File: config.mk
export PLATFORM = asap7
export DESIGN_NAME = tl_ul_monitor
export DESIGN_NICKNAME = d
export VERILOG_FILES = /design/src/rtl/tl_mon_pkg.sv /design/src/rtl/tl_mon_beat_ctr.sv /design/src/rtl/tl_ul_monitor.sv
export SDC_FILE = /design/constraint.sdc
export NUM_CORES = 1
export LEC_CHECK = 0
export ABC_AREA = 1
export BUFFER_PORTS_ARGS = -buffer_cell BUFx3_ASAP7_75t_R
export CAP_MARGIN = 0
export CELL_PAD_IN_SITES_DETAIL_PLACEMENT = 0
export CELL_PAD_IN_SITES_GLOBAL_PLACEMENT = 1
export CORE_MARGIN = 2
export CORE_UTILIZATION = 48
export CORNER = TC
export DETAILED_ROUTE_END_ITERATION = 8
export HOLD_SLACK_MARGIN = 2.0
export PLACE_DENSITY_LB_ADDON = 0.1
export SYNTH_ARGS = -nofsm -noshare
export SYNTH_HDL_FRONTEND = slang
export SYNTH_SLANG_ARGS = --single-unit
File: constraint.sdc
# times in ps, capacitances in fF
create_clock -name clock -period 990 [get_ports clock]
set_input_delay 99 -clock clock [delete_from_list [all_inputs] [get_ports clock]]
set_output_delay 99 -clock clock [all_outputs]
set_load 0.5 [all_outputs]
File: src/rtl/tl_mon_pkg.sv
// TileLink-UL monitor shared definitions: opcodes, error codes, beat helpers.
// Latency: n/a (constants and pure functions only).
// Backpressure: n/a.
package tl_mon_pkg;

  // A-channel opcodes
  localparam logic [2:0] PUT_FULL    = 3'd0;
  localparam logic [2:0] PUT_PARTIAL = 3'd1;
  localparam logic [2:0] GET         = 3'd4;
  // D-channel opcodes
  localparam logic [2:0] ACK         = 3'd0;
  localparam logic [2:0] ACK_DATA    = 3'd1;

  localparam int N_ERR = 9;

  // Error code i lives in err_vec bit i-1
  typedef enum logic [3:0] {
    ERR_NONE       = 4'd0,
    ERR_A_OPCODE   = 4'd1,
    ERR_A_ALIGN    = 4'd2,
    ERR_A_MASK     = 4'd3,
    ERR_A_STABLE   = 4'd4,
    ERR_D_STABLE   = 4'd5,
    ERR_A_BUSY     = 4'd6,
    ERR_D_ORPHAN   = 4'd7,
    ERR_D_MISMATCH = 4'd8,
    ERR_TIMEOUT    = 4'd9
  } err_code_e;

  // Number of data beats for a transfer of 2^size bytes on a 2^beat_lg byte bus
  function automatic int unsigned beats_from_size(input int unsigned size,
                                                  input int unsigned beat_lg);
    if (size > beat_lg) return 32'd1 << (size - beat_lg);
    return 32'd1;
  endfunction

  // Lowest numbered code present in a violation vector, ERR_NONE if empty
  function automatic logic [3:0] lowest_code(input logic [N_ERR-1:0] vec);
    logic [3:0] code;
    code = ERR_NONE;
    for (int i = N_ERR - 1; i >= 0; i--) begin
      if (vec[i]) code = 4'(i + 1);
    end
    return code;
  endfunction

endpackage

File: src/rtl/tl_mon_beat_ctr.sv
// Beat counter for one TileLink channel: flags first/last beat of a burst.
// Latency: first/last are combinational from the count and current size.
// Backpressure: advances only on fire; never stalls the channel.
module tl_mon_beat_ctr #(
  parameter int SIZE_W  = 3,
  parameter int BEAT_LG = 2
) (
  input  logic              clock,
  input  logic              reset,
  input  logic              fire,
  input  logic [SIZE_W-1:0] size,
  input  logic              has_data,
  output logic              first,
  output logic              last
);
  import tl_mon_pkg::*;

  // Wide enough for the largest burst of 2^(2^SIZE_W - 1) bytes
  localparam int CNT_W = 2 ** SIZE_W;

  logic [CNT_W-1:0] r_cnt;
  logic [CNT_W-1:0] w_beats;

  // Burst length: data-carrying messages span the size, others are one beat
  always_comb begin
    w_beats = CNT_W'(1);
    if (has_data) w_beats = CNT_W'(beats_from_size(32'(size), 32'(BEAT_LG)));
  end

  assign first = (r_cnt == '0);
  assign last  = (r_cnt == (w_beats - CNT_W'(1)));

  // Count fired beats, wrapping to zero after the last one
  always_ff @(posedge clock) begin
    if (reset) begin
      r_cnt <= '0;
    end else if (fire) begin
      r_cnt <= last ? '0 : r_cnt + CNT_W'(1);
    end
  end

endmodule

File: src/rtl/tl_ul_monitor.sv
// Passive TileLink-UL A/D monitor: legality, stability, per-source tracking; timers when TL_MON_TIMEOUT_EN.
// Latency: violations in cycle N appear on err_*, err_count and inflight in cycle N+1.
// Backpressure: none; observes a_ready/d_ready only and never drives the link.
module tl_ul_monitor #(
  parameter int SOURCE_W = 2,
  parameter int ADDR_W   = 30,
  parameter int DATA_W   = 32,
  parameter int SIZE_W   = 3,
  parameter int TIMEOUT  = 1024
) (
  input  logic                clock,
  input  logic                reset,
  input  logic                a_valid,
  input  logic                a_ready,
  input  logic [2:0]          a_opcode,
  input  logic [2:0]          a_param,
  input  logic [SIZE_W-1:0]   a_size,
  input  logic [SOURCE_W-1:0] a_source,
  input  logic [ADDR_W-1:0]   a_address,
  input  logic [DATA_W/8-1:0] a_mask,
  input  logic                d_valid,
  input  logic                d_ready,
  input  logic [2:0]          d_opcode,
  input  logic [SIZE_W-1:0]   d_size,
  input  logic [SOURCE_W-1:0] d_source,
  input  logic                d_denied,
  input  logic                d_corrupt,
  output logic                err_valid,
  output logic [8:0]          err_vec,
  output logic [3:0]          err_code,
  output logic [15:0]         err_count,
  output logic [SOURCE_W:0]   inflight
);
  import tl_mon_pkg::*;

  localparam int NSRC    = 2 ** SOURCE_W;
  localparam int LANES   = DATA_W / 8;
  localparam int BEAT_LG = $clog2(LANES);
  localparam int INF_W   = SOURCE_W + 1;

  logic w_a_fire, w_d_fire;
  logic w_a_first, w_a_last, w_d_first, w_d_last;
  logic [SIZE_W-1:0] w_a_size_eff;
  logic [2:0]        w_a_op_eff;
  logic w_a_has_data, w_d_has_data;

  // Header of the A burst in progress, used for the later beats
  logic [2:0]          r_ab_opcode, r_ab_param;
  logic [SIZE_W-1:0]   r_ab_size;
  logic [SOURCE_W-1:0] r_ab_source;
  // Whether the D burst in progress was matched to a live entry
  logic                r_d_match;

  // Stall history for the stability checks
  logic                r_a_pend, r_d_pend;
  logic [2:0]          r_ah_opcode, r_ah_param, r_dh_opcode;
  logic [SIZE_W-1:0]   r_ah_size, r_dh_size;
  logic [SOURCE_W-1:0] r_ah_source, r_dh_source;
  logic [ADDR_W-1:0]   r_ah_address;
  logic [LANES-1:0]    r_ah_mask;
  logic                r_dh_denied, r_dh_corrupt;

  // Per-source request table
  logic [NSRC-1:0]   r_vld, r_is_get;
  logic [SIZE_W-1:0] r_size [NSRC];
  logic [NSRC-1:0]   w_vld_n, w_is_get_n;
  logic [SIZE_W-1:0] w_size_n [NSRC];
  logic [INF_W-1:0]  w_infl_n;

  logic w_a_set, w_d_ok, w_d_clr, w_a_busy;
  logic w_misalign;
  logic [LANES-1:0] w_full_mask;
  logic w_timeout;
  logic [N_ERR-1:0] w_vec;

  // Output registers
  logic              r_err_valid;
  logic [8:0]        r_err_vec;
  logic [3:0]        r_err_code;
  logic [15:0]       r_err_count;
  logic [INF_W-1:0]  r_inflight;

  assign w_a_fire = a_valid & a_ready;
  assign w_d_fire = d_valid & d_ready;

  // Later beats are sized by the burst header so a corrupted size cannot derail the count
  assign w_a_size_eff = w_a_first ? a_size : r_ab_size;
  assign w_a_op_eff   = w_a_first ? a_opcode : r_ab_opcode;
  assign w_a_has_data = (w_a_op_eff == PUT_FULL) || (w_a_op_eff == PUT_PARTIAL);
  assign w_d_has_data = (d_opcode == ACK_DATA);

  tl_mon_beat_ctr #(.SIZE_W(SIZE_W), .BEAT_LG(BEAT_LG)) u_a_ctr (
    .clock    (clock),
    .reset    (reset),
    .fire     (w_a_fire),
    .size     (w_a_size_eff),
    .has_data (w_a_has_data),
    .first    (w_a_first),
    .last     (w_a_last)
  );

  tl_mon_beat_ctr #(.SIZE_W(SIZE_W), .BEAT_LG(BEAT_LG)) u_d_ctr (
    .clock    (clock),
    .reset    (reset),
    .fire     (w_d_fire),
    .size     (d_size),
    .has_data (w_d_has_data),
    .first    (w_d_first),
    .last     (w_d_last)
  );

  // Table next state: a D clear lands before an A set so back-to-back reuse is legal
  always_comb begin
    w_vld_n    = r_vld;
    w_is_get_n = r_is_get;
    w_size_n   = r_size;
    w_d_ok     = w_d_first ? r_vld[d_source] : r_d_match;
    w_d_clr    = w_d_fire && w_d_last && w_d_ok;
    w_a_set    = w_a_fire && w_a_first;
    w_a_busy   = r_vld[a_source] && !(w_d_clr && (d_source == a_source));
    if (w_d_clr) w_vld_n[d_source] = 1'b0;
    if (w_a_set) begin
      w_vld_n[a_source]    = 1'b1;
      w_is_get_n[a_source] = (a_opcode == GET);
      w_size_n[a_source]   = a_size;
    end
    w_infl_n = '0;
    for (int i = 0; i < NSRC; i++) w_infl_n = w_infl_n + INF_W'(w_vld_n[i]);
  end

  // Address alignment and the lanes a PutFull of this size/offset must cover
  always_comb begin
    int off;
    w_misalign = 1'b0;
    for (int i = 0; i < ADDR_W; i++) begin
      if ((i < int'(a_size)) && a_address[i]) w_misalign = 1'b1;
    end
    off = 0;
    for (int b = 0; b < BEAT_LG; b++) begin
      if (a_address[b]) off = off | (1 << b);
    end
    w_full_mask = '0;
    for (int i = 0; i < LANES; i++) begin
      if ((int'(a_size) >= BEAT_LG) || ((i >= off) && (i < off + (1 << int'(a_size)))))
        w_full_mask[i] = 1'b1;
    end
  end

`ifdef TL_MON_TIMEOUT_EN
  localparam int TMR_W = $clog2(TIMEOUT + 1);
  logic [TMR_W-1:0] r_tmr [NSRC];
  logic [NSRC-1:0]  w_to_hit;

  // An entry times out on the cycle its timer steps onto TIMEOUT, unless it retires then
  always_comb begin
    for (int i = 0; i < NSRC; i++) begin
      w_to_hit[i] = r_vld[i] && (r_tmr[i] == TMR_W'(TIMEOUT - 1)) &&
                    !(w_d_clr && (d_source == SOURCE_W'(i)));
    end
  end
  assign w_timeout = |w_to_hit;

  // Timers restart on each request and saturate at TIMEOUT so code 9 fires once
  always_ff @(posedge clock) begin
    if (reset) begin
      for (int i = 0; i < NSRC; i++) r_tmr[i] <= '0;
    end else begin
      for (int i = 0; i < NSRC; i++) begin
        if (w_a_set && (a_source == SOURCE_W'(i))) r_tmr[i] <= '0;
        else if (r_vld[i] && (r_tmr[i] != TMR_W'(TIMEOUT))) r_tmr[i] <= r_tmr[i] + TMR_W'(1);
      end
    end
  end
`else
  assign w_timeout = 1'b0;
`endif

  // Gather every violation seen this cycle
  always_comb begin
    w_vec = '0;
    if (w_a_fire) begin
      if (!(a_opcode inside {PUT_FULL, PUT_PARTIAL, GET}) || (a_param != 3'd0)) w_vec[0] = 1'b1;
      if (w_misalign) w_vec[1] = 1'b1;
      if ((a_opcode == PUT_FULL) && ((a_mask & w_full_mask) != w_full_mask)) w_vec[2] = 1'b1;
      if (!w_a_first && ((a_opcode != r_ab_opcode) || (a_param != r_ab_param) ||
                         (a_size != r_ab_size) || (a_source != r_ab_source))) w_vec[3] = 1'b1;
      if (w_a_first && w_a_busy) w_vec[5] = 1'b1;
    end
    if (r_a_pend && (!a_valid || (a_opcode != r_ah_opcode) || (a_param != r_ah_param) ||
                     (a_size != r_ah_size) || (a_source != r_ah_source) ||
                     (a_address != r_ah_address) || (a_mask != r_ah_mask))) w_vec[3] = 1'b1;
    if (r_d_pend && (!d_valid || (d_opcode != r_dh_opcode) || (d_size != r_dh_size) ||
                     (d_source != r_dh_source) || (d_denied != r_dh_denied) ||
                     (d_corrupt != r_dh_corrupt))) w_vec[4] = 1'b1;
    if (w_d_fire && w_d_first) begin
      if (!r_vld[d_source]) w_vec[6] = 1'b1;
      else if ((d_opcode != (r_is_get[d_source] ? ACK_DATA : ACK)) ||
               (d_size != r_size[d_source])) w_vec[7] = 1'b1;
    end
    w_vec[8] = w_timeout;
  end

  // Burst headers, stall history and the request table
  always_ff @(posedge clock) begin
    if (reset) begin
      r_ab_opcode  <= '0;
      r_ab_param   <= '0;
      r_ab_size    <= '0;
      r_ab_source  <= '0;
      r_d_match    <= 1'b0;
      r_a_pend     <= 1'b0;
      r_d_pend     <= 1'b0;
      r_ah_opcode  <= '0;
      r_ah_param   <= '0;
      r_ah_size    <= '0;
      r_ah_source  <= '0;
      r_ah_address <= '0;
      r_ah_mask    <= '0;
      r_dh_opcode  <= '0;
      r_dh_size    <= '0;
      r_dh_source  <= '0;
      r_dh_denied  <= 1'b0;
      r_dh_corrupt <= 1'b0;
      r_vld        <= '0;
      r_is_get     <= '0;
      for (int i = 0; i < NSRC; i++) r_size[i] <= '0;
    end else begin
      if (w_a_set) begin
        r_ab_opcode <= a_opcode;
        r_ab_param  <= a_param;
        r_ab_size   <= a_size;
        r_ab_source <= a_source;
      end
      if (w_d_fire && w_d_first) r_d_match <= r_vld[d_source];
      r_a_pend     <= a_valid & ~a_ready;
      r_d_pend     <= d_valid & ~d_ready;
      r_ah_opcode  <= a_opcode;
      r_ah_param   <= a_param;
      r_ah_size    <= a_size;
      r_ah_source  <= a_source;
      r_ah_address <= a_address;
      r_ah_mask    <= a_mask;
      r_dh_opcode  <= d_opcode;
      r_dh_size    <= d_size;
      r_dh_source  <= d_source;
      r_dh_denied  <= d_denied;
      r_dh_corrupt <= d_corrupt;
      r_vld        <= w_vld_n;
      r_is_get     <= w_is_get_n;
      r_size       <= w_size_n;
    end
  end

  // Registered error report, saturating violation-cycle count and occupancy
  always_ff @(posedge clock) begin
    if (reset) begin
      r_err_valid <= 1'b0;
      r_err_vec   <= '0;
      r_err_code  <= '0;
      r_err_count <= '0;
      r_inflight  <= '0;
    end else begin
      r_err_valid <= |w_vec;
      r_err_vec   <= w_vec;
      r_err_code  <= lowest_code(w_vec);
      if ((|w_vec) && (r_err_count != 16'hFFFF)) r_err_count <= r_err_count + 16'd1;
      r_inflight  <= w_infl_n;
    end
  end

  assign err_valid = r_err_valid;
  assign err_vec   = r_err_vec;
  assign err_code  = r_err_code;
  assign err_count = r_err_count;
  assign inflight  = r_inflight;

endmodule

# --- Yosys cells after proc, flatten, opt, wreduce, memory -nomap -nowiden ---
# Index checks and enable logic that the tools add are counted.
word_totals:
  register_bits: 138
  inputBits: 61
  out_inout_bits: 33
  word_cells: 243
classes:
  add_sub_neg: 11
  magnitude_cmp: 25
  n_eq_ne: 26
  shifts: 3
  n_mux: 69
  n_bitwise: 12
  reduce_logical: 62
op_table:
  columns: ["operator", "n"]
  rows:
  - ["$ge 3x32->1 const A", 2]
  - ["$lt 3x32->1 const A", 2]
  - ["$mux 8", 8]
  - ["$shl 1x32->8 const A", 2]
  - ["$mux 1", 35]
  - ["$add 32x32->32", 1]
  - ["$ge 1x32->1 const A", 1]
  - ["$ge 2x32->1 const A", 1]
  - ["$lt 1x32->1 const A", 1]
  - ["$lt 2x32->1 const A", 1]
  - ["$shl 1x3->32 const A", 1]
  - ["$ne 30x30->1", 1]
  - ["$mux 3", 9]
  - ["$ne 3x3->1", 9]
  - ["$logic_and 1x1->1", 26]
  - ["$logic_or 1x1->1", 21]
  - ["$add 16x1->16 const B", 1]
  - ["$add 8x1->8 const B", 2]
  - ["$eq 8x8->1", 2]
  - ["$logic_not 8->1", 2]
  - ["$mux 4", 4]
  - ["$ne 16x16->1 const B", 1]
  - ["$reduce_or 8->1", 2]
  - ["$sub 8x1->8 const B", 2]
  - ["other kinds (38)", 71]

# --- Longest topological paths before layout ---
# Gate-level depths: netlist of the first run.
depth:
  ltp_word: 21
  depth_mapped: 16

# --- Modules after synthesis ---
# Synthesis of the first run repeated with hierarchy kept, for this count alone.
hier_totals:
  cells_unflattened: 1022
  area_unflattened_um2: 125.927
by_module_without_submodules:
  columns: ["module", "n_inst", "cells_per_inst", "area_each_um2", "seq_area_each_um2"]
  rows:
  - ["tl_ul_monitor", 1, 862, 106.857, 35.284]
  - ["tl_mon_beat_ctr", 2, 80, 9.535, 2.333]

# --- Worst setup path before layout of the first run ---
# Ideal clock, no wire load.
synth_timing:
  kind: "input to register"
  from: "input port d_size[0]"
  to: "register r_inflight[1] (netlist: inflight[1])"
  setup_time_ps: 21.5
  arrival_time_ps: 441.8
  required_ps: 968.5
  setup_slack_ps: 526.7
  path_stages: 14
  n_path_buf: 1
  path_cell_list: "BUFx3 NAND2x1 NOR2x1 NAND2x1 XOR2x2 NAND3x2 NOR2x1 AO21x1 NAND2x1 FAx1 INVx1 NAND2x1 OAI21x1 AOI21x1"
synth_between:
  elab_chain_cells: 15
  elab_cells_between_ends: 18
  cone_classes: "5 x add/sub; 1 x order compare; 1 x eq/ne; 1 x shift; 7 x mux; 1 x bitwise; 2 x reduce/logical"
synth_rtl:
  columns: ["item", "line", "text"]
  rows:
  - ["start, declared", "tl_ul_monitor.sv:24", "input logic [SIZE_W-1:0] d_size,"]
  - ["$sub 3x2->4 / $gt 3x2->1 (equally long branches)", "tl_mon_pkg.sv:33", "if (size > beat_lg) return 32'd1 << (size - beat_lg);"]
  - ["$shl 1x32->8 / $mux 1 (equally long branches)", "tl_mon_pkg.sv:33", null]
  - ["$mux 8 / $mux 1 (equally long branches)", "tl_mon_pkg.sv:33, tl_mon_beat_ctr.sv:27", null]
  - ["$mux 8 *", "tl_mon_pkg.sv:34", "return 32'd1;"]
  - ["$mux 8 *", "tl_mon_beat_ctr.sv:27", "if (has_data) w_beats = CNT_W'(beats_from_size(32'(size), 32'(BEAT_LG)));"]
  - ["$sub 8x1->8 *", "tl_mon_beat_ctr.sv:31", "assign last = (r_cnt == (w_beats - CNT_W'(1)));"]
  - ["$eq 8x8->1 *", "tl_mon_beat_ctr.sv:31", null]
  - ["$logic_and 1x1->1 * (2 in series)", "tl_ul_monitor.sv:118", "w_d_clr = w_d_fire && w_d_last && w_d_ok;"]
  - ["$mux 4 *", "tl_ul_monitor.sv:121", "if (w_d_clr) w_vld_n[d_source] = 1'b0;"]
  - ["$or 4x4->4 (no line)", null, null]
  - ["$mux 4 *", "tl_ul_monitor.sv:122", "if (w_a_set) begin"]
  - ["via w_vld_n[1]", "tl_ul_monitor.sv:66", "logic [NSRC-1:0] w_vld_n, w_is_get_n;"]
  - ["$add 1x1->2 *", "tl_ul_monitor.sv:128", "for (int i = 0; i < NSRC; i++) w_infl_n = w_infl_n + INF_W'(w_vld_n[i]);"]
  - ["$add 2x1->3 *", "tl_ul_monitor.sv:128", null]
  - ["$add 3x1->3 *", "tl_ul_monitor.sv:128", null]
  - ["end signal, assigned", "tl_ul_monitor.sv:267", "r_inflight <= w_infl_n;"]
  - ["end, declared", "tl_ul_monitor.sv:81", "logic [INF_W-1:0] r_inflight;"]
# The timed path passes the listed nets; every way through them passes the cells marked *. The select of a mux whose other input is x is not followed.
# A chain may end at the register's enable or synchronous reset.

# --- Final worst setup path of the first run ---
layout_timing:
  from: "register r_err_count[0] (netlist: err_count[0])"
  to: "register r_err_count[2] (netlist: err_count[2])"
layout_between:
  elab_chain_cells: 2
  elab_cells_between_ends: 3
  cone_classes: "1 x add/sub; 1 x eq/ne; 1 x reduce/logical"
layout_rtl:
  columns: ["item", "line", "text"]
  rows:
  - ["start, declared", "tl_ul_monitor.sv:80", "logic [15:0] r_err_count;"]
  - ["start signal, assigned", "tl_ul_monitor.sv:266", "if ((|w_vec) && (r_err_count != 16'hFFFF)) r_err_count <= r_err_count + 16'd1;"]
  - ["branches (longest 2 deep; another with $add 16x1->16)", null, null]
# Several ways; the timed one is not identified.

==> out/results.md, run 1 <==
• **Layout Nets** 1,042
• **synthesized area divided by synthesized cell count** 0.126 µm²
• **wire length of the first global-routing pass** 3.44 mm
• **period utilisation layout** 0.510
• **endpoints failing setup** 0
• **P_int** 0.345 mW
• **number of resized instances in the post-cts repair step** 0
• **length of routed M4 wiring** 171 µm
• **Clk Tree Root Cell** BUFx4
• **type of the tightest min-delay check** input pin to flop
• **peak fanout along the critical path** 15
• **Sw Ratio** 0.253
• **detailed-placement wirelength estimate** 1.64 mm
• **slew at the pin closest to its max-slew limit** 190 ps
• **WP data arrival** 580 ps
• **Max-Slew Margin vs Limit** 0.407
• **combinational family with the most area after synthesis** simple AND/OR/NAND/NOR gates
• **Via density** 6.59
• **YS warnings** 1
• **Setup Crit Path Kind** flop to flop
• **clock latency at the later pin of the worst-skew pair** 85 ps
• **FP Rows** 56
• **most instantiated cells after synthesis** DFFHQNx1, INVx1, NOR2x1, NAND2x1, AND2x2
• **post-synthesis async set-or-reset flop share** 0
• **Core ar.** 231 µm²
• **maximum clock path buffer count** 2
• **maximum clock frequency** 1.98 GHz
• **DRC violation total after the first TritonRoute iteration** 115
• **Top Ports** 94
• **count of filler cells inserted in the layout** 1,263
• **adder and majority gate portion of the synthesized area** 0.00181
• **unique cell type count in the Yosys netlist** 37
• **Synth area leaders** DFFHQNx1, NOR2x1, NAND2x1
• **number of register bits inferred by synthesis** 137
• **most common cell in the synthesized netlist** DFFHQNx1
• **number of sinks handled by clock tree synthesis** 137
• **setup TNS after final layout** 0 ps
• **total number of vias** 7,287
• **areal power density over the cells** 3590 nW/µm²
• **number of iterations in the first detailed-routing pass** 3
• **switching power summed over all nets** 0.117 mW
• **final worst clock skew** 5.62 ps
• **share of layout cells above drive strength 1** 0.317
• **Comb pwr share** 0.153
• **post-placement cell area** 122 µm²
• **required time at the worst-slack endpoint** 1065 ps
• **clock slew seen by the registers of the worst setup and hold paths** 16 ps
• **compound-gate portion of the synthesized area** 0.186
• **DIE HEIGHT** 19.3 µm
• **hold violation total from the final report** 0
• **starting utilization of the core area** 0.489
• **library cell occupying the most area in the post-synthesis netlist** DFFHQNx1
• **Max Transition Viols Final** 0
• **TritonCTS Buffers** 17
• **simple-gate share of the synthesized area** 0.298
• **PnR worst setup slack** 485 ps
• **Final Wtd Congestion** 0.549
• **final routed DRC violation total** 0
• **number of nets with antenna violations after detailed routing** 0
• **final std cell area, no fill** 129 µm²
• **via count of the first global-routing pass** 6,597
• **post-synthesis instance area** 113 µm²
• **synthesis-to-finish area growth** 13.9%
• **I/O Buffers** 92
• **M2 Wirelength** 975 µm
• **die span in x** 19.3 µm
• **total wirelength of the detailed-routed design** 2.20 mm
• **H-tree depth** 4
• **sequential group share of total power** 0.382
• **element type at the critical path end** flop
• **post-placement setup slack** 474 ps
• **Post-Syn Instances** 899
• **area share of xor/xnor cells in the synthesized design** 0.0866
• **number of hold-repair buffers added at the cts stage** 0
• **largest net degree at the start of global routing** 73
• **total global routing track utilization** 0.0722
• **M3 layer wire length in the routed design** 963 µm
• **Register Area** 39.9 µm²
• **leakage power total** 114 nW
• **top-area cell type share of the netlist area** 0.354
• **residual overflow from global routing** 0
• **Final Power** 0.462 mW
• **Clk network pwr share** 0.465
• **worst-case register-to-register setup slack** 485 ps
• **cell count of the worst hold path** 2
• **Ant. Diodes** 0
• **CTS tree** done
• **type of element launching the critical path** flop
• **routed length per instance** 1.99 µm
• **prevailing post-synth register cell** DFFHQNx1
• **setup fix buffers added after clock tree synthesis** 0
• **result of the run** finished clean
• **full die area** 374 µm²
• **RSZ-0062 raised after global routing** no
• **net count after synthesis** 961
• **Final min period** 505 ps
• **Max Cap Violations** 0
• **part of the Yosys area used for sequential elements** 0.354
• **maximum VDD drop** 1480 µV
• **Multi-input gate area** 64.6 µm²
• **r2r worst-path depth** 11
==> sequential cells by signal, indices dropped and copies added, names as in the netlist, 4 cells and up <==
register	count
r_ah_mask	4
u_a_ctr.r_cnt	8
err_count	16
r_ah_address	30
r_is_get	4
err_vec	8
u_d_ctr.r_cnt	8
r_vld	4
err_code	4
r_size	12
==> final timing paths <==
kind                  from             to
min                a_valid       r_a_pend
min reg2reg  err_count[12]  err_count[12]
max           err_count[0]   err_count[2]
max reg2reg   err_count[0]   err_count[2]
==> metal layers <==
| layer | GRT usage | share of wire | vias to the layer above |
|---|---|---|---|
| M5 | 0.0205 | 0.040 | 0 |
| M4 | 0.0262 | 0.078 | 75 |
| M2 | 0.177 | 0.44 | 3934 |
| M7 | 0 | 0 | - |
| M3 | 0.130 | 0.44 | 271 |
| M6 | 0 | 0 | 0 |
| M1 | - | - | 3007 |
==> kinds of logic (layout without fill, tap and decap cells) <==
| family | count (synthesis) | in the layout |
|---|---|---|
| flops | 137 | 137 |
| fa+ha+maj | 1 | 1 |
| xor+xnor | 61 | 61 |
| simple gates | 355 | 355 |
| other cells | 1 | 1 |
| buf+inv | 157 | 251 |
| compound gates | 187 | 187 |
==> cells in the final DEF, fill, tap and decap left out, drive strengths merged, types with 13 or more instances in the layout <==
master	n
NAND3	13
DFFHQN	137
NAND2	95
XNOR2	21
OAI21	42
AND3	31
INV	131
BUF	120
AND2	66
OA21	37
AOI21	46
AO21	34
NOR2	122
XOR2	40
==> critical path, cell delays in order, from the launching register on <==
cell      delay, ps
DFFHQNx1         66
NOR2x1           21
AND2x2           26
NAND2x1          13
NOR2x1           18
NAND2x1          16
NOR2x1           20
AND3x1           45
AND4x1          113
AOI21x1         103
NAND2x1          34
AOI21x1          13
==> stage by stage <==
step                      hold slack (ps)  instances  utilization
after CTS                            30.3       1105        0.557
after detailed placement             54.4       1073        0.527
after global placement               54.6       1073        0.527
final                                31.8       1105        0.557
after floorplan                      51.4        899            -
after global routing                 28.4       1105        0.557
==> final cells by class <==
| type | count | area share |
|---|---|---|
| inverter | 125 | 0.0434 |
| tap | 112 | 0.0254 |
| clock inverter | 6 | 0.00465 |
| multi-input combinational | 604 | 0.502 |
| timing repair buffer | 94 | 0.0639 |
| sequential | 137 | 0.310 |
| clock buffer | 26 | 0.0496 |
| tie | 1 | 0.000340 |
==> power groups by stage <==
stage	logic, mW	registers [mW]	clock network, mW
after CTS	0.0716	0.177	0.216
after global routing	0.0747	0.177	0.222
final	0.0709	0.176	0.215
after detailed placement	0.0712	0.182	0
after floorplan	0.0579	0.181	0
after global placement	0.0714	0.182	0
Power figures use the tool's default switching activity.
==> run 2: changes to the inputs <==
--- a/config.mk
+++ b/config.mk
@@ -11,7 +11,7 @@
 export CELL_PAD_IN_SITES_DETAIL_PLACEMENT = 0
 export CELL_PAD_IN_SITES_GLOBAL_PLACEMENT = 1
 export CORE_MARGIN = 2
-export CORE_UTILIZATION = 48
+export CORE_UTILIZATION = 43
 export CORNER = TC
 export DETAILED_ROUTE_END_ITERATION = 8
 export HOLD_SLACK_MARGIN = 2.0
==> constraint.sdc (replaced) <==
# times in ps, capacitances in fF
create_clock -name clock -period 420 [get_ports clock]
set_input_delay 42 -clock clock [delete_from_list [all_inputs] [get_ports clock]]
set_output_delay 42 -clock clock [all_outputs]
set_load 0.5 [all_outputs]
==> out/results.md, run 2 (synthesis gave the netlist of run 1 again) <==
• **Largest register FFs** 30, unchanged
• **Core ar.** 257 µm², was 231 µm²
• **switching power summed over all nets** 0.288 mW, was 0.117 mW
• **period utilisation layout** 0.927, was 0.510
• **worst-case register-to-register setup slack** 31 ps, was 485 ps
• **Final Power** 1.05 mW, was 0.462 mW
• **P_int** 0.760 mW, was 0.345 mW
• **Top Ports** 94, unchanged
• **starting utilization of the core area** 0.439, was 0.489
• **detailed-placement wirelength estimate** 1.78 mm, was 1.64 mm
• **Final min period** 389 ps, was 505 ps
• **Max Transition Viols Final** 0, unchanged
• **endpoint of the worst hold path** r_dh_source[0], was r_a_pend
• **Comb pwr share** 0.181, was 0.153
• **Via density** 6.23, was 6.59
• **Final Wtd Congestion** 0.543, was 0.549
• **residual overflow from global routing** 0, unchanged
• **H-tree depth** 4, unchanged
• **Max-Slew Margin vs Limit** 0.474, was 0.407
• **share of layout cells above drive strength 1** 0.394, was 0.317
• **maximum clock frequency** 2.57 GHz, was 1.98 GHz
• **total wirelength of the detailed-routed design** 2.35 mm, was 2.20 mm
• **Layout Nets** 1,167, was 1,042
• **final worst clock skew** 6.72 ps, was 5.62 ps
• **areal power density over the cells** 7600 nW/µm², was 3590 nW/µm²
• **Register Area** 39.9 µm², unchanged
• **slew at the pin closest to its max-slew limit** 168 ps, was 190 ps
• **endpoints failing setup** 0, unchanged
• **type of element launching the critical path** flop, unchanged
• **Clk Tree Root Cell** BUFx4, unchanged
• **wire length of the first global-routing pass** 3.71 mm, was 3.44 mm
• **final std cell area, no fill** 138 µm², was 129 µm²
• **RSZ-0062 raised after global routing** no, unchanged
• **die span in x** 20.2 µm, was 19.3 µm
• **TritonCTS Buffers** 17, unchanged
• **number of resized instances in the post-cts repair step** 0, unchanged
• **count of filler cells inserted in the layout** 1,462, was 1,263
• **synthesis-to-finish area growth** 22.2%, was 13.9%
• **Ant. Diodes** 0, unchanged
• **via count of the first global-routing pass** 7,230, was 6,597
• **routed length per instance** 1.90 µm, was 1.99 µm
• **CTS tree** done, unchanged
• **maximum clock path buffer count** 2, unchanged
• **post-placement setup slack** 5.81 ps, was 474 ps
• **DIE HEIGHT** 20.2 µm, was 19.3 µm
• **r2r worst-path depth** 13, was 11
• **maximum VDD drop** 3130 µV, was 1480 µV
• **final routed DRC violation total** 0, unchanged
• **required time at the worst-slack endpoint** 489 ps, was 1065 ps
• **result of the run** finished clean, unchanged
• **I/O Buffers** 92, unchanged
• **element type at the critical path end** flop, unchanged
• **number of sinks handled by clock tree synthesis** 137, unchanged
• **Inst Count DP** 1,107, was 1,073
• **setup TNS after final layout** 0 ps, unchanged
• **number of iterations in the first detailed-routing pass** 2, was 3
• **Layout Utilization** 0.536, was 0.557
• **total global routing track utilization** 0.0698, was 0.0722
• **Hold Startpoint** d_source[0], was a_valid
• **DRC violation total after the first TritonRoute iteration** 138, was 115
• **clock latency at the later pin of the worst-skew pair** 85 ps, about the same
• **cell count of the worst hold path** 4, was 2
• **worst flop-to-flop path endpoint** inflight[1], was err_count[2]
• **leakage power total** 124 nW, was 114 nW
• **clock slew seen by the registers of the worst setup and hold paths** 18 ps, was 16 ps
• **total number of vias** 7,705, was 7,287
• **number of nets with antenna violations after detailed routing** 0, unchanged
• **Max Cap Violations** 0, unchanged
• **type of the tightest min-delay check** input pin to flop, unchanged
• **Clk network pwr share** 0.423, was 0.465
• **full die area** 408 µm², was 374 µm²
• **non-filler cells, final** 1,236, was 1,105
• **peak fanout along the critical path** 9, was 15
• **sequential group share of total power** 0.396, was 0.382
• **post-placement cell area** 124 µm², was 122 µm²
• **Worst Hold Margin** 6.91 ps, was 31.8 ps
• **largest net degree at the start of global routing** 61, was 73
• **most frequent standard cell in the layout excluding fill and tap cells** DFFHQNx1, unchanged
• **highest-count cells in the layout ignoring fill and taps** DFFHQNx1, BUFx3, NOR2x1, was DFFHQNx1, INVx1, NOR2x1
• **hold violation total from the final report** 0, unchanged
• **WP data arrival** 459 ps, was 580 ps
• **launch point of the worst reg-to-reg path** u_a_ctr.r_cnt[7], was err_count[0]
• **Sw Ratio** 0.275, was 0.253
• **Most flops, register** r_ah_address, unchanged
• **Multi-input gate area** 64.6 µm², unchanged
• **Setup Crit Path Kind** flop to flop, unchanged
• **FP Rows** 59, was 56
• **PnR worst setup slack** 30.8 ps, was 485 ps
[run 2: cell count changes in the layout (fill, tap and decap cells not counted)]
cell          previous run  this run
BUFx24                   6         3
CKINVDCx5p33             0         1
INVx2                    4         5
BUFx3                   94       121
CKINVDCx6p67             0         1
INVx5                    1         2
BUFx6f                   0         2
INVx1                  119       118
BUFx2                    1        96
BUFx4f                   1         0
INVx3                    4         5
INVx6                    3         4
[run 2: worst max-delay path by stage]
stage,start,endpoint,slack (ps)
2_1_floorplan,u_a_ctr.r_cnt[4],inflight[1],3
3_3_place_gp,d_size[1],inflight[1],7
3_5_place_dp,d_size[1],inflight[1],6
4_1_cts,u_a_ctr.r_cnt[7],inflight[1],9
5_1_grt,u_a_ctr.r_cnt[7],inflight[1],12
6_report,u_a_ctr.r_cnt[7],inflight[1],31
[run 2: repair_timing]
item | 4_1_cts | 5_1_grt
endpoints found under the hold margin | 56 | 1
setup buffers | 0 | 1
setup endpoints to repair | 0 | 2
hold buffers | 95 | 1
[run 2: layout make-up]
type	count	area share
clock buffers	21	0.0354
inverters	125	0.0406
repair buffers	219	0.130
well taps	118	0.0249
flip-flops and latches	137	0.290
tie cells	1	0.000317
clock inverters	11	0.0113
multi-input cells	604	0.468
[run 2: critical path, stage by stage (launching register included)]
cell and delay, ps:
DFFHQNx1 60, AND2x2 26, AND3x4 29, NAND2x2 13, NOR2x2 25, NAND2x1 18, NOR2x1 23, INVx1 24
NAND2x1 26, FAx1 50, INVx1 17, NAND2x1 29, OAI21x1 17, AOI21x1 15
[run 2: metal layers]
| metal | routed length (µm) | vias up | GRT usage | share of wire |
|---|---|---|---|---|
| M1 | - | 3258 | - | - |
| M4 | 153 | 62 | 0.0228 | 0.065 |
| M7 | 0 | - | 0 | 0 |
| M6 | 0 | 0 | 0 | 0 |
| M3 | 1040 | 249 | 0.128 | 0.44 |
| M2 | 1090 | 4136 | 0.174 | 0.46 |
| M5 | 70 | 0 | 0.0164 | 0.030 |
[run 2: power groups by stage]
| stage | logic [mW] | registers, mW | clock network (mW) |
|---|---|---|---|
| 2_1_floorplan | 0.136 | 0.427 | 0 |
| 3_3_place_gp | 0.176 | 0.428 | 0 |
| 3_5_place_dp | 0.175 | 0.428 | 0 |
| 4_1_cts | 0.191 | 0.416 | 0.449 |
| 5_1_grt | 0.200 | 0.416 | 0.462 |
| 6_report | 0.190 | 0.415 | 0.444 |
==> run 3: changes to the inputs <==
--- a/config.mk
+++ b/config.mk
@@ -15,7 +15,7 @@
 export CORNER = TC
 export DETAILED_ROUTE_END_ITERATION = 8
 export HOLD_SLACK_MARGIN = 2.0
-export PLACE_DENSITY_LB_ADDON = 0.1
+export PLACE_DENSITY = 0.86
 export SYNTH_ARGS = -nofsm -noshare
 export SYNTH_HDL_FRONTEND = slang
 export SYNTH_SLANG_ARGS = --single-unit
==> out/results.md, run 3 (synthesis gave the netlist of run 1 again) <==
• **Setup Crit Path Kind** flop to flop, unchanged
• **Worst Hold Margin** 5.40 ps, was 6.91 ps
• **Crit-path slowest cell** DFFHQNx1, unchanged
• **setup TNS after final layout** 0 ps, unchanged
• **most frequent standard cell in the layout excluding fill and tap cells** DFFHQNx1, unchanged
• **number of sinks handled by clock tree synthesis** 137, unchanged
• **wire length of the first global-routing pass** 3.72 mm, was 3.71 mm
• **total global routing track utilization** 0.0696, was 0.0698
• **maximum clock path buffer count** 2, unchanged
• **endpoints failing setup** 0, unchanged
• **number of nets with antenna violations after detailed routing** 0, unchanged
• **die span in x** 20.2 µm, unchanged
• **maximum cell stage delay along the critical path** 60 ps, about the same
• **Clk Tree Root Cell** BUFx4, unchanged
• **Max-Slew Margin vs Limit** 0.293, was 0.474
• **clock slew seen by the registers of the worst setup and hold paths** 16 ps, was 18 ps
• **PnR worst setup slack** 21.5 ps, was 30.8 ps
• **detailed-placement wirelength estimate** 1.74 mm, was 1.78 mm
• **RSZ-0062 raised after global routing** no, unchanged
• **peak fanout along the critical path** 15, was 9
• **element type at the critical path end** flop, unchanged
• **Via density** 6.36, was 6.23
• **non-filler cells, final** 1,236, unchanged
• **type of the tightest min-delay check** input pin to flop, unchanged
• **hold violation total from the final report** 0, unchanged
• **total wirelength of the detailed-routed design** 2.34 mm, was 2.35 mm
• **Top Ports** 94, unchanged
• **final worst clock skew** 6.36 ps, was 6.72 ps
• **largest net degree at the start of global routing** 54, was 61
• **Max Cap Violations** 0, unchanged
• **type of element launching the critical path** flop, unchanged
• **Inst Count DP** 1,100, was 1,107
• **Layout Utilization** 0.539, was 0.536
• **required time at the worst-slack endpoint** 482 ps, was 489 ps
• **synthesis-to-finish area growth** 22.7%, was 22.2%
• **highest-count cells in the layout ignoring fill and taps** DFFHQNx1, NOR2x1, INVx1, was DFFHQNx1, BUFx3, NOR2x1
• **I/O Buffers** 92, unchanged
• **starting utilization of the core area** 0.439, unchanged
• **cells along the critical path** AND2x2, AND3x4, NAND2x2, NOR2x2, BUFx3, NAND2x1, OAI21x1, NOR2x1, OAI21x1, NOR2x2, AOI21x1, BUFx4f, NAND2x1, AOI21x1, was AND2x2, AND3x4, NAND2x2, NOR2x2, NAND2x1, NOR2x1, INVx1, NAND2x1, FAx1, INVx1, NAND2x1, OAI21x1, AOI21x1
• **period utilisation layout** 0.949, was 0.927
• **routed length per instance** 1.90 µm, about the same
• **leakage power total** 124 nW, about the same
• **final std cell area, no fill** 139 µm², was 138 µm²
• **clock latency at the later pin of the worst-skew pair** 85 ps, about the same
• **Largest register FFs** 30, unchanged
• **maximum clock frequency** 2.51 GHz, was 2.57 GHz
• **areal power density over the cells** 7890 nW/µm², was 7600 nW/µm²
• **FP Rows** 59, unchanged
• **full die area** 408 µm², unchanged
• **post-placement setup slack** 4.26 ps, was 5.81 ps
• **total number of vias** 7,857, was 7,705
• **Core ar.** 257 µm², unchanged
• **Final min period** 399 ps, was 389 ps
• **Final Power** 1.09 mW, was 1.05 mW
• **H-tree depth** 4, unchanged
• **TritonCTS Buffers** 17, unchanged
• **DIE HEIGHT** 20.2 µm, unchanged
• **number of iterations in the first detailed-routing pass** 6, was 2
• **share of layout cells above drive strength 1** 0.395, was 0.394
• **Layout Nets** 1,167, unchanged
• **CTS tree** done, unchanged
• **DRC violation total after the first TritonRoute iteration** 120, was 138
• **Ant. Diodes** 0, unchanged
• **Final Wtd Congestion** 0.560, was 0.543
• **final routed DRC violation total** 0, unchanged
• **maximum VDD drop** 3550 µV, was 3130 µV
• **Max Transition Viols Final** 0, unchanged
• **WP data arrival** 461 ps, was 459 ps
• **Most flops, register** r_ah_address, unchanged
• **residual overflow from global routing** 0, unchanged
• **result of the run** finished clean, unchanged
• **slew at the pin closest to its max-slew limit** 226 ps, was 168 ps
• **post-placement cell area** 124 µm², about the same
• **count of filler cells inserted in the layout** 1,395, was 1,462
• **via count of the first global-routing pass** 7,527, was 7,230
## run 3: worst max-delay path: cells and delay by family (launching register included)
kind | cells | cell delay (ps)
and+or+nand+nor | 8 | 162
AOI/OAI and AO/OA | 4 | 75
buffers and inverters | 2 | 71
DFF | 1 | 60
## run 3: per-layer routing
layer / vias up / routed length (µm) / global-route usage / share of wire
M1: 3257 / - / - / -
M5: 0 / 106 / 0.0207 / 0.045
M3: 274 / 1120 / 0.141 / 0.48
M7: - / 0 / 0 / 0
M6: 0 / 0 / 0 / 0
M4: 90 / 143 / 0.0198 / 0.061
M2: 4236 / 970 / 0.156 / 0.41
## run 3: cell type report
| class | count | area, µm² | area share |
|---|---|---|---|
| Clock buffer | 26 | 6.11 | 0.0441 |
| Multi-Input combinational cell | 604 | 64.6 | 0.467 |
| Sequential cell | 137 | 39.9 | 0.288 |
| Tap cell | 118 | 3.44 | 0.0248 |
| Inverter | 125 | 5.61 | 0.0405 |
| Tie cell | 1 | 0.0437 | 0.000316 |
| Clock inverter | 6 | 1.01 | 0.00726 |
| Timing Repair Buffer | 219 | 17.7 | 0.128 |
## run 3: where the power goes
part	internal [mW]	switching (mW)
logic	0.0917	0.0980
registers	0.405	0.0110
clock network	0.316	0.172
total	0.812	0.281
## run 3: timing repair
action / in CTS / in global routing
gates resized for setup: 0 / 2
setup buffers: 0 / 1
endpoints found under the hold margin: 63 / 3
setup endpoints to repair: 0 / 14
hold buffers: 100 / 3
## run 3: final timing paths
check | to | depth (start not counted) | slack [ps] | from
worst min-delay path | r_ah_mask[3] | 4 | 5 | a_mask[3]
worst min register to register | err_count[12] | 1 | 54 | err_count[12]
worst max-delay path | err_count[0] | 14 | 21 | u_a_ctr.r_cnt[7]
worst max register to register | err_count[0] | 14 | 21 | u_a_ctr.r_cnt[7]
